### config.mk
export PLATFORM = asap7
export DESIGN_NAME = burst_accumulator
export DESIGN_NICKNAME = d
export VERILOG_FILES = /design/src/rtl/burst_accumulator_pkg.sv /design/src/rtl/burst_accumulator_ripple_adder.sv /design/src/rtl/burst_accumulator.sv
export SDC_FILE = /design/constraint.sdc
export NUM_CORES = 1
export LEC_CHECK = 0
export BUFFER_PORTS_ARGS = -buffer_cell BUFx2_ASAP7_75t_R
export CAP_MARGIN = 30
export CORE_MARGIN = 1
export CORE_UTILIZATION = 54
export CORNER = TC
export DETAILED_ROUTE_END_ITERATION = 7
export PLACE_DENSITY_LB_ADDON = 0.2
export SYNTH_ARGS = -nofsm -noshare
export SYNTH_HDL_FRONTEND = slang
export SYNTH_SLANG_ARGS = --single-unit
export TNS_END_PERCENT = 30
### constraint.sdc
# times in ps, capacitances in fF
create_clock -name clk -period 1805 [get_ports clk]
set_input_delay 180.5 -clock clk [delete_from_list [all_inputs] [get_ports clk]]
set_output_delay 180.5 -clock clk [all_outputs]
set_load 2 [all_outputs]
### src/rtl/burst_accumulator_pkg.sv
// Shared definitions for the burst accumulator: FSM encoding and default widths.
package burst_accumulator_pkg;

    localparam int DEFAULT_N     = 32;
    localparam int DEFAULT_CNT_W = 8;

    typedef enum logic [1:0] {
        IDLE = 2'd0,
        ACC  = 2'd1,
        HOLD = 2'd2
    } state_e;

endpackage

### src/rtl/burst_accumulator_ripple_adder.sv
// Combinational N-bit ripple-carry adder with carry-in and carry-out.
module ripple_adder #(
    parameter int N = burst_accumulator_pkg::DEFAULT_N
) (
    input  logic [N-1:0] a,
    input  logic [N-1:0] b,
    input  logic         cin,
    output logic [N-1:0] sum,
    output logic         cout
);

    always_comb begin
        logic carry;
        carry = cin;
        sum   = '0;
        for (int i = 0; i < N; i++) begin
            sum[i] = a[i] ^ b[i] ^ carry;
            carry  = (a[i] & b[i]) | (carry & (a[i] ^ b[i]));
        end
        cout = carry;
    end

endmodule

### src/rtl/burst_accumulator.sv
// Sums a valid/ready burst of words terminated by in_last and presents the sum,
// a sticky carry flag and a saturating word count until downstream takes it.
module burst_accumulator #(
    parameter int N     = burst_accumulator_pkg::DEFAULT_N,
    parameter int CNT_W = burst_accumulator_pkg::DEFAULT_CNT_W
) (
    input  logic             clk,
    input  logic             reset,
    input  logic             in_valid,
    output logic             in_ready,
    input  logic [N-1:0]     in_data,
    input  logic             in_last,
    output logic             out_valid,
    input  logic             out_ready,
    output logic [N-1:0]     out_sum,
    output logic             out_ovf,
    output logic [CNT_W-1:0] out_count
);

    import burst_accumulator_pkg::*;

    localparam logic [CNT_W-1:0] CNT_MAX = '1;
    localparam logic [CNT_W-1:0] CNT_ONE = CNT_W'(1);

    state_e           state_q, state_d;
    logic [N-1:0]     acc_q, acc_d;
    logic             ovf_q, ovf_d;
    logic [CNT_W-1:0] count_q, count_d;

    logic [N-1:0]     add_sum;
    logic             add_cout;
    logic             accept;

    ripple_adder #(.N(N)) u_adder (
        .a    (acc_q),
        .b    (in_data),
        .cin  (1'b0),
        .sum  (add_sum),
        .cout (add_cout)
    );

    assign in_ready  = (state_q != HOLD);
    assign out_valid = (state_q == HOLD);
    assign accept    = in_valid & in_ready;

    assign out_sum   = acc_q;
    assign out_ovf   = ovf_q;
    assign out_count = count_q;

    always_comb begin
        state_d = state_q;
        acc_d   = acc_q;
        ovf_d   = ovf_q;
        count_d = count_q;
        case (state_q)
            IDLE, ACC: begin
                if (accept) begin
                    // The first word of a burst replaces whatever result is still parked in the registers
                    if (state_q == IDLE) begin
                        acc_d   = in_data;
                        ovf_d   = 1'b0;
                        count_d = CNT_ONE;
                    end else begin
                        acc_d   = add_sum;
                        ovf_d   = ovf_q | add_cout;
                        count_d = (count_q == CNT_MAX) ? count_q : count_q + CNT_ONE;
                    end
                    state_d = in_last ? HOLD : ACC;
                end
            end
            HOLD: begin
                if (out_ready) state_d = IDLE;
            end
            default: state_d = IDLE;
        endcase
    end

    always_ff @(posedge clk) begin
        if (reset) begin
            state_q <= IDLE;
            acc_q   <= '0;
            ovf_q   <= 1'b0;
            count_q <= '0;
        end else begin
            state_q <= state_d;
            acc_q   <= acc_d;
            ovf_q   <= ovf_d;
            count_q <= count_d;
        end
    end

endmodule

== After elaboration in Yosys (flattened, before gate mapping) ==
Index checks and enable logic that the tools add are counted.

* Bits of input ports: 37
* Bits in registers: 43
* Output and inout bits: 43

* Multiplexer cells: 8
* Bitwise operators: 159
* Add/sub/neg operators: 1
* Reductions and logical operators: 5
* Equality and inequality tests: 7

{| class="wikitable"
|+ Operators by type and width
! kind !! count
|-
| $and A1 B1 Y1 || 64
|-
| $xor A1 B1 Y1 || 63
|-
| $mux W32 || 1
|-
| $or A1 B1 Y1 || 32
|-
| $mux W8 || 2
|-
| $add A8 B1 Y8 const B || 1
|-
| $eq A8 B8 Y1 const B || 1
|-
| $mux W2 || 3
|-
| $ne A2 B2 Y1 const B || 3
|-
| $pmux W2 S2 || 1
|-
| $reduce_and A2 Y1 || 2
|-
| $reduce_and A3 Y1 || 1
|-
| $eq A2 B1 Y1 const B || 1
|-
| $eq A2 B2 Y1 const B || 1
|-
| $logic_not A2 Y1 || 1
|-
| $ne A2 B1 Y1 const B || 1
|-
| $reduce_or A2 Y1 || 1
|-
| $mux W1 || 1
|}

== Longest topological paths before layout ==
Gate-level depths: netlist of run 1.

* Depth in word-level cells: 65
* Mapped depth: 65

== Cells and area by module ==
Synthesis of run 1 repeated with hierarchy kept, for this count alone.

* Cell total of the unflattened synthesis: 344
* Area total of the unflattened synthesis: 41.247 um^2

{| class="wikitable"
|+ Modules (own cells, without submodules)
! module !! cells each !! seq. area each (um^2) !! instances !! area an instance (um^2)
|-
| burst_accumulator || 248 || 12.539 || 1 || 30.049
|-
| ripple_adder || 96 || 0.000 || 1 || 11.197
|}

== Worst setup path after synthesis of run 1 ==
No wires, ideal clock.

* Path type: in2reg
* Start: in in_data[0]
* End: reg acc_q[31], in the netlist out_sum[31]
* Setup time: 20.1 ps
* Cell stages on the path: 64
* Arrival: 1461.1 ps
* Slack: 323.8 ps
* Cell sequence: AND2x2 > FAx1 > INVx1 > FAx1 > INVx1 > FAx1 > INVx1 > FAx1 > INVx1 > FAx1 > INVx1 > FAx1 > INVx1 > FAx1 > INVx1 > FAx1 > INVx1 > FAx1 > (+28 left out) > INVx1 > FAx1 > INVx1 > FAx1 > INVx1 > FAx1 > INVx1 > FAx1 > INVx1 > FAx1 > INVx1 > FAx1 > INVx1 > FAx1 > XNOR2x2 > XNOR2x2 > NAND2x1 > OA211x2

* Word-level cells in the longest chain between the ends: 63

{| class="wikitable"
|+ RTL lines
! element !! line !! source
|-
| start: declaration || burst_accumulator.sv:11 || <nowiki>input logic [N-1:0] in_data,</nowiki>
|-
| $and A1 B1 Y1 (2 in a row) || burst_accumulator_ripple_adder.sv:18 || <nowiki>carry = (a[i] & b[i]) | (carry & (a[i] ^ b[i]));</nowiki>
|-
| $or A1 B1 Y1 || burst_accumulator_ripple_adder.sv:18 ||
|-
| $and A1 B1 Y1 || burst_accumulator_ripple_adder.sv:18 ||
|-
| $or A1 B1 Y1 || burst_accumulator_ripple_adder.sv:18 ||
|-
| $and A1 B1 Y1 || burst_accumulator_ripple_adder.sv:18 ||
|-
| $or A1 B1 Y1 || burst_accumulator_ripple_adder.sv:18 ||
|-
| $and A1 B1 Y1 || burst_accumulator_ripple_adder.sv:18 ||
|-
| $or A1 B1 Y1 || burst_accumulator_ripple_adder.sv:18 ||
|-
| (+46 left out) || -- ||
|-
| $and A1 B1 Y1 || burst_accumulator_ripple_adder.sv:18 ||
|-
| $or A1 B1 Y1 || burst_accumulator_ripple_adder.sv:18 ||
|-
| $and A1 B1 Y1 || burst_accumulator_ripple_adder.sv:18 ||
|-
| $or A1 B1 Y1 || burst_accumulator_ripple_adder.sv:18 ||
|-
| $and A1 B1 Y1 || burst_accumulator_ripple_adder.sv:18 ||
|-
| $or A1 B1 Y1 || burst_accumulator_ripple_adder.sv:18 ||
|-
| $xor A1 B1 Y1 || burst_accumulator_ripple_adder.sv:17 || <nowiki>sum[i] = a[i] ^ b[i] ^ carry;</nowiki>
|-
| $mux W32 || burst_accumulator.sv:59 || <nowiki>if (state_q == IDLE) begin</nowiki>
|-
| end signal: assignment || burst_accumulator.sv:81 || <nowiki>acc_q <= '0;</nowiki>
|-
| end signal: assignment || burst_accumulator.sv:86 || <nowiki>acc_q <= acc_d;</nowiki>
|-
| end: declaration || burst_accumulator.sv:26 || <nowiki>logic [N-1:0] acc_q, acc_d;</nowiki>
|}

No other way between the ends.
A chain may end at the register's enable or synchronous reset.

== Worst setup path after layout of run 1 ==
Same ends and word-level chain as after synthesis.

==> results of run 1 <==
worst paths after layout:
check | from | to | slack [ps] | cells after the start
worst max register to register | out_sum[0]$_SDFFE_PP0P_ | out_sum[31]$_SDFFE_PP0P_ | 382 | 65
worst max-delay path | in_data[0] | out_sum[31]$_SDFFE_PP0P_ | 315 | 65
worst min register to register | out_count[6]$_SDFFE_PP0P_ | out_count[6]$_SDFFE_PP0P_ | 63 | 1
worst min-delay path | out_count[6]$_SDFFE_PP0P_ | out_count[6]$_SDFFE_PP0P_ | 63 | 1
synthesized netlist by cell type:
master    instances
INVx1            75
DFFHQNx1         43
OA211x2          31
FAx1             30
AO21x1           26
OAI21x1          20
AOI22x1          13
BUFx2            10
NAND2x1           7
AND3x1            5
AOI21x1           5
OR4x1             5
AND2x2            4
BUFx3             4
BUFx6f            2
NAND2x2           2
NOR2x1            2
OR2x2             2
OR3x1             2
OR5x1             2
XNOR2x2           2
AND2x4            1
AO22x1            1
AOI211x1          1
AOI221x1          1
BUFx12f           1
BUFx4f            1
MAJx2             1
OA21x2            1
OA31x2            1
OAI22x1           1
cell type report:
type / count / area share
Clock buffer: 8 / 0.0129
Inverter: 75 / 0.0723
Timing Repair Buffer: 79 / 0.127
Tap cell: 62 / 0.0399
Multi-Input combinational cell: 166 / 0.471
Sequential cell: 43 / 0.277
state kept, by name (all words and copies together) (netlist names):
register and cells:
state_q 2, out_sum 32, out_count 8, out_ovf 1
kinds of logic (layout without fill, tap and decap cells):
| logic type | Yosys count | count (layout) | synth area share |
|---|---|---|---|
| AO/OA/AOI/OAI | 101 | 101 | 0.300 |
| buffers and inverters | 93 | 162 | 0.129 |
| flip-flops | 43 | 43 | 0.322 |
| AND/OR/NAND/NOR | 32 | 32 | 0.0798 |
| adder cells (fa/ha/maj) | 31 | 31 | 0.161 |
| XOR/XNOR | 2 | 2 | 0.00824 |
power groups by stage:
stage | sequential, mW | clock [mW] | combinational, mW
after global placement | 0.0334 | 0 | 0.0247
after detailed placement | 0.0334 | 0 | 0.0250
after floorplan | 0.0326 | 0 | 0.0208
after CTS | 0.0322 | 0.0135 | 0.0251
after global routing | 0.0323 | 0.0140 | 0.0263
final | 0.0322 | 0.0131 | 0.0249
layer usage:
| layer | routed length (µm) | share of wire | vias to the layer above | global-route usage |
|---|---|---|---|---|
| M3 | 317 | 0.47 | 174 | 0.150 |
| M6 | 0 | 0 | 0 | 0 |
| M5 | 34 | 0.050 | 0 | 0.0291 |
| M4 | 79 | 0.12 | 43 | 0.0349 |
| M7 | 0 | 0 | - | 0 |
| M1 | - | - | 1066 | - |
| M2 | 247 | 0.36 | 1484 | 0.175 |
per-stage QoR:
stage | util | total power, mW | area [µm²] | setup WS (ps)
final | 0.643 | 0.0702 | 45.3 | 315
after global routing | 0.643 | 0.0726 | 45.3 | 225
after CTS | 0.643 | 0.0708 | 45.3 | 299
after detailed placement | 0.635 | 0.0584 | 44.8 | 241
after global placement | 0.635 | 0.0581 | 44.8 | 257
after floorplan | - | 0.0534 | 38.9 | 324
==> results_dict.tcl, run 1 <==
set metrics [dict create \
    grt_remaining_overflow 0 \
    yosys_warnings 1 \
    clkLatencyLatePin_ps 55 \
    critical_path.most_common_cell "FAx1" \
    finalHoldWorstSlack_ps 63.4 \
    critical_path.n_buffers_inverters 30 \
    insertedDiodeCount 0 \
    dp.final_hpwl_um 522 \
    critical_path.endpoint_type "flip-flop" \
    placement.io_buffers 79 \
    synth_top_area_frac 0.322 \
    wl_per_cell_um 1.57 \
    placementRows 31 \
    yosysSeqAreaShare 0.322 \
    synthesis.area_um2 38.9 \
    post_synthesis_net_count 369 \
    clock_power_share 0.187 \
    timing.setup.critical_path_class "primary input to flip-flop" \
    maximum_operating_frequency_mhz 671 \
    vias 2767 \
    ff_latch_area_um2 12.6 \
    worstHoldPathType "flip-flop to flip-flop" \
    post_synth.cell_area_avg_um2 0.129 \
    first_global_vias 2793 \
    detailed_routing_iteration_count_for_the_pre_antenna_repair_pass 3 \
    register_clock_pin_slew_on_the_reported_worst_setup_and_hold_paths_ps 35 \
    slew_headroom 0.331 \
    cts_hold_repair.buffers 0 \
    cpPeakStageDelay_ps 43 \
    share_comb_of_total_power 0.354 \
    main_area_contributors_after_synthesis "DFFHQNx1, FAx1, OA211x2" \
    mostFrequentLayoutCell "BUFx2" \
    run_status "completed" \
    flow.area_growth_from_synthesis_pct 16.5 \
    cts_root_buf "BUFx2" \
    post_cts_resize_count 0 \
    initial_utilization 0.552 \
    cp_max_fo 3 \
    net-switching-power_mw 0.0240 \
    cp_data_arrival_time_ps 1531 \
    grt_first_pass_wirelength_um 1160 \
    drt_drc_violations_left 0 \
    power.static_leakage_nw 33.7 \
    global_route.usage.total 0.0790 \
    required_ps 1846 \
    nFillCells 401 \
    totalWireLength_um 678 \
    final.setup_skew_ps 5.83 \
    setup_violations 0 \
    synthCells 302 \
    drt.antenna.violating_nets 0 \
    grt_start_max_net_pins 46 \
    final_max_slew_viol_count 0 \
    power.ir.vdd_worst_uv 373 \
    power_switching_share 0.343 \
    cts_tree "built" \
    cts_htree_levels 2 \
    io-pin-count 80 \
    finalCriticalPeriod_ps 1490 \
    gp_routability_congestion 0.512 \
    tightestPinTransition_ps 214 \
    post_synth_num_cell_types 31 \
    final_net_count 437 \
    unrepaired_setup_endpoints_after_global_routing "no" \
    period_share 0.826 \
    numCtsBuffers 5 \
    cp_slowest_cell "XNOR2x2" \
    internal-power_mw 0.0461 \
    finalHoldViolations 0 \
    cts_post_setup_buffers_inserted 0 \
    die_height_um 10.5 \
    power.share.sequential 0.459 \
    synth-seq-cells 43 \
    worst_path_dominant_cell_family "adder cells" \
    post_layout_instance_count_excluding_filler_cells 433 \
    drive_gt1_frac 0.358 \
    dpl.cell_count 425 \
    design.core.area_um2 70.5 \
    drv_cap 0 \
    cts_num_sinks 43 \
    viasPerCell 6.39 \
    die_area_um2 110 \
    detail_route.iter0.violations 45 \
    mostFrequentLayoutCells "BUFx2, INVx1, DFFHQNx1" \
    multiInputGateArea_um2 21.4 \
    clockBufferDepth 2 \
    die_w_um 10.5 \
    tns_ps 0 \
    power.density_nw_per_um2 1550 \
    synthDominantAreaCellType "DFFHQNx1" \
    worstSetupStartpointType "primary input" \
]
No activity file was read; power rests on OpenSTA's default activity.
==> run 2: changes to the inputs <==
ABC_AREA = 1   (was unset)
CORE_UTILIZATION = 55   (was 54)
clock period = 1490 ps   (was 1805 ps; I/O delays follow)
==> run 2 against run 1 <==
Final area is 8.9% higher. Sequential share of layout area is 2.3 points lower. Cell count is 13% higher. Die area grew 5.3%. Global-route usage increased by 0.79 points. Via count increased by 8.0%. Non-clock buffer count unchanged. Total power up 24%. Critical path type unchanged. Largest power group unchanged. Highest routed layer unchanged.
==> results_dict.tcl, run 2 <==
set metrics [dict create \
    drive_gt1_frac 0.315 \
    mostFrequentLayoutCells "INVx1, BUFx2, DFFHQNx1" \
    yosysSeqAreaShare 0.297 \
    totalWireLength_um 778 \
    clock_power_share 0.168 \
    worstSetupStartpoint "in_data[0]" \
    largest_reg_flops 32 \
    finish.instance_area_um2 49.4 \
    design.core.area_um2 75.1 \
    yosysMostFrequentCell "INVx1" \
    async_reset_ff_frac 0 \
    post_synth_num_cell_types 29 \
    cts_htree_levels 2 \
    power.share.sequential 0.450 \
    final.setup_skew_ps 5.43 \
    critical_path.endpoint_type "flip-flop" \
    final_net_count 494 \
    internal-power_mw 0.0561 \
    insertedDiodeCount 0 \
    post_synth.cell_area_avg_um2 0.118 \
    synth_top_area_frac 0.297 \
    setup_violations 0 \
    post_synthesis_net_count 424 \
    cp_data_arrival_time_ps 1467 \
    worstHoldPathType "flip-flop to flip-flop" \
    initial_utilization 0.562 \
    unrepaired_setup_endpoints_after_global_routing "yes" \
    dpl-instance-area_um2 48.7 \
    power.density_nw_per_um2 1760 \
    main_area_contributors_after_synthesis "DFFHQNx1, FAx1, INVx1" \
    synth-seq-cells 43 \
    worst_path_dominant_cell_family "adder cells" \
    placement.io_buffers 79 \
    die_w_um 10.8 \
    finalCriticalPeriod_ps 1413 \
    net-switching-power_mw 0.0306 \
    die_area_um2 116 \
    critical_path.n_buffers_inverters 32 \
    die_height_um 10.8 \
    min_from "out_sum[17]$_SDFFE_PP0P_" \
    io-pin-count 80 \
    power.static_leakage_nw 36.0 \
    rr_startpoint "out_sum[0]$_SDFFE_PP0P_" \
    first_global_vias 3108 \
    synthCells 357 \
    timing.setup.critical_path_class "primary input to flip-flop" \
    mostFrequentLayoutCell "INVx1" \
    power.ir.vdd_worst_uv 530 \
    detailed_routing_iteration_count_for_the_pre_antenna_repair_pass 3 \
    tns_ps 0 \
    grt_first_pass_wirelength_um 1310 \
    grt_remaining_overflow 0 \
    maximum_operating_frequency_mhz 707 \
    slew_headroom 0.434 \
    grt_start_max_net_pins 38 \
    viasPerCell 6.10 \
    cts_num_sinks 43 \
    period_share 0.949 \
    required_ps 1543 \
    numCtsBuffers 5 \
    clkLatencyLatePin_ps 54 \
    synthDominantAreaCellType "DFFHQNx1" \
    drt.antenna.violating_nets 0 \
    drt_drc_violations_left 0 \
    cts_tree "built" \
    synthesis.area_um2 42.2 \
    placementRows 32 \
    final_max_slew_viol_count 0 \
    vias 2988 \
    share_comb_of_total_power 0.383 \
    yosys_warnings 1 \
    finalHoldViolations 0 \
    register_clock_pin_slew_on_the_reported_worst_setup_and_hold_paths_ps 37 \
    dp.final_hpwl_um 586 \
    power_switching_share 0.353 \
    global_route.usage.total 0.0869 \
    gp_routability_congestion 0.539 \
    wl_per_cell_um 1.59 \
    worstSetupStartpointType "primary input" \
    netlist_top_cells_count "INVx1, DFFHQNx1, FAx1" \
    clockBufferDepth 2 \
    cp_slowest_cell "XOR2x2" \
    flow.area_growth_from_synthesis_pct 16.9 \
    cp_max_fo 2 \
    cpPeakStageDelay_ps 37 \
    run_status "completed" \
    drv_cap 0 \
    cts_post_setup_buffers_inserted 0 \
    cts_root_buf "BUFx2" \
    ys_dominant_reg_cell "DFFHQNx1" \
    tightestPinTransition_ps 181 \
    detail_route.iter0.violations 69 \
]
## run 2: power by group through the flow
stage | Clock, mW | Sequential (mW) | Combinational (mW)
2_1_floorplan | 0 | 0.0401 | 0.0264
4_1_cts | 0.0147 | 0.0390 | 0.0333
5_1_grt | 0.0157 | 0.0392 | 0.0352
3_5_place_dp | 0 | 0.0404 | 0.0332
3_3_place_gp | 0 | 0.0404 | 0.0327
6_report | 0.0145 | 0.0390 | 0.0332
## run 2: cell type report
cell class	count	area, µm²
clock buffers	6	0.437
well taps	64	1.87
flip-flops and latches	43	12.5
fillers	445	25.7
multi-input cells	186	23.6
repair buffers	79	5.95
inverters	112	5.03
## run 2: stage by stage
stage / worst slack (ps) / hold slack (ps) / std cells / utilization / total power, mW
2_1_floorplan: 69.1 / 63.8 / 357 / - / 0.0666
3_3_place_gp: 3.72 / 65.8 / 484 / 0.648 / 0.0731
3_5_place_dp: -9.87 / 66.5 / 484 / 0.648 / 0.0736
4_1_cts: 44.6 / 65.2 / 490 / 0.654 / 0.0869
5_1_grt: -14.6 / 66.5 / 490 / 0.658 / 0.0901
6_report: 76.5 / 65.1 / 490 / 0.658 / 0.0868
## run 2: timing repair
item	in CTS	in global routing
hold buffers	0	0
resized for setup	0	9
setup endpoints to repair	0	3
## run 2: worst min-delay path, cell delays in order (launching register included)
cell and delay [ps]:
DFFHQNx1 56, AO21x1 21, AOI21x1 8
## run 2: logic make-up (layout without fill, tap and decap cells)
kind of cell / after synthesis / after routing / share of synthesized area
AOI/OAI and AO/OA: 95 / 95 / 0.252
buffers and inverters: 128 / 197 / 0.146
xor gates and xnor gates: 5 / 5 / 0.0190
and+or+nand+nor: 55 / 55 / 0.138
DFF: 43 / 43 / 0.297
adders and majority gates: 31 / 31 / 0.148
## run 2: path summary, 6_finish.rpt
| kind | end | slack (ps) | cells after the start |
|---|---|---|---|
| worst min register to register | out_sum[17]$_SDFFE_PP0P_ | 65 | 2 |
| worst max-delay path | out_sum[31]$_SDFFE_PP0P_ | 77 | 66 |
| worst max register to register | out_sum[31]$_SDFFE_PP0P_ | 116 | 64 |
| worst min-delay path | out_sum[17]$_SDFFE_PP0P_ | 65 | 2 |
## run 2: metal layers
layer	up-vias	GRT usage	routed length (µm)
M1	1175	-	-
M2	1601	0.178	272
M3	169	0.183	392
M4	43	0.0352	78
M5	0	0.0272	34
M6	0	0	0
M7	-	0	0
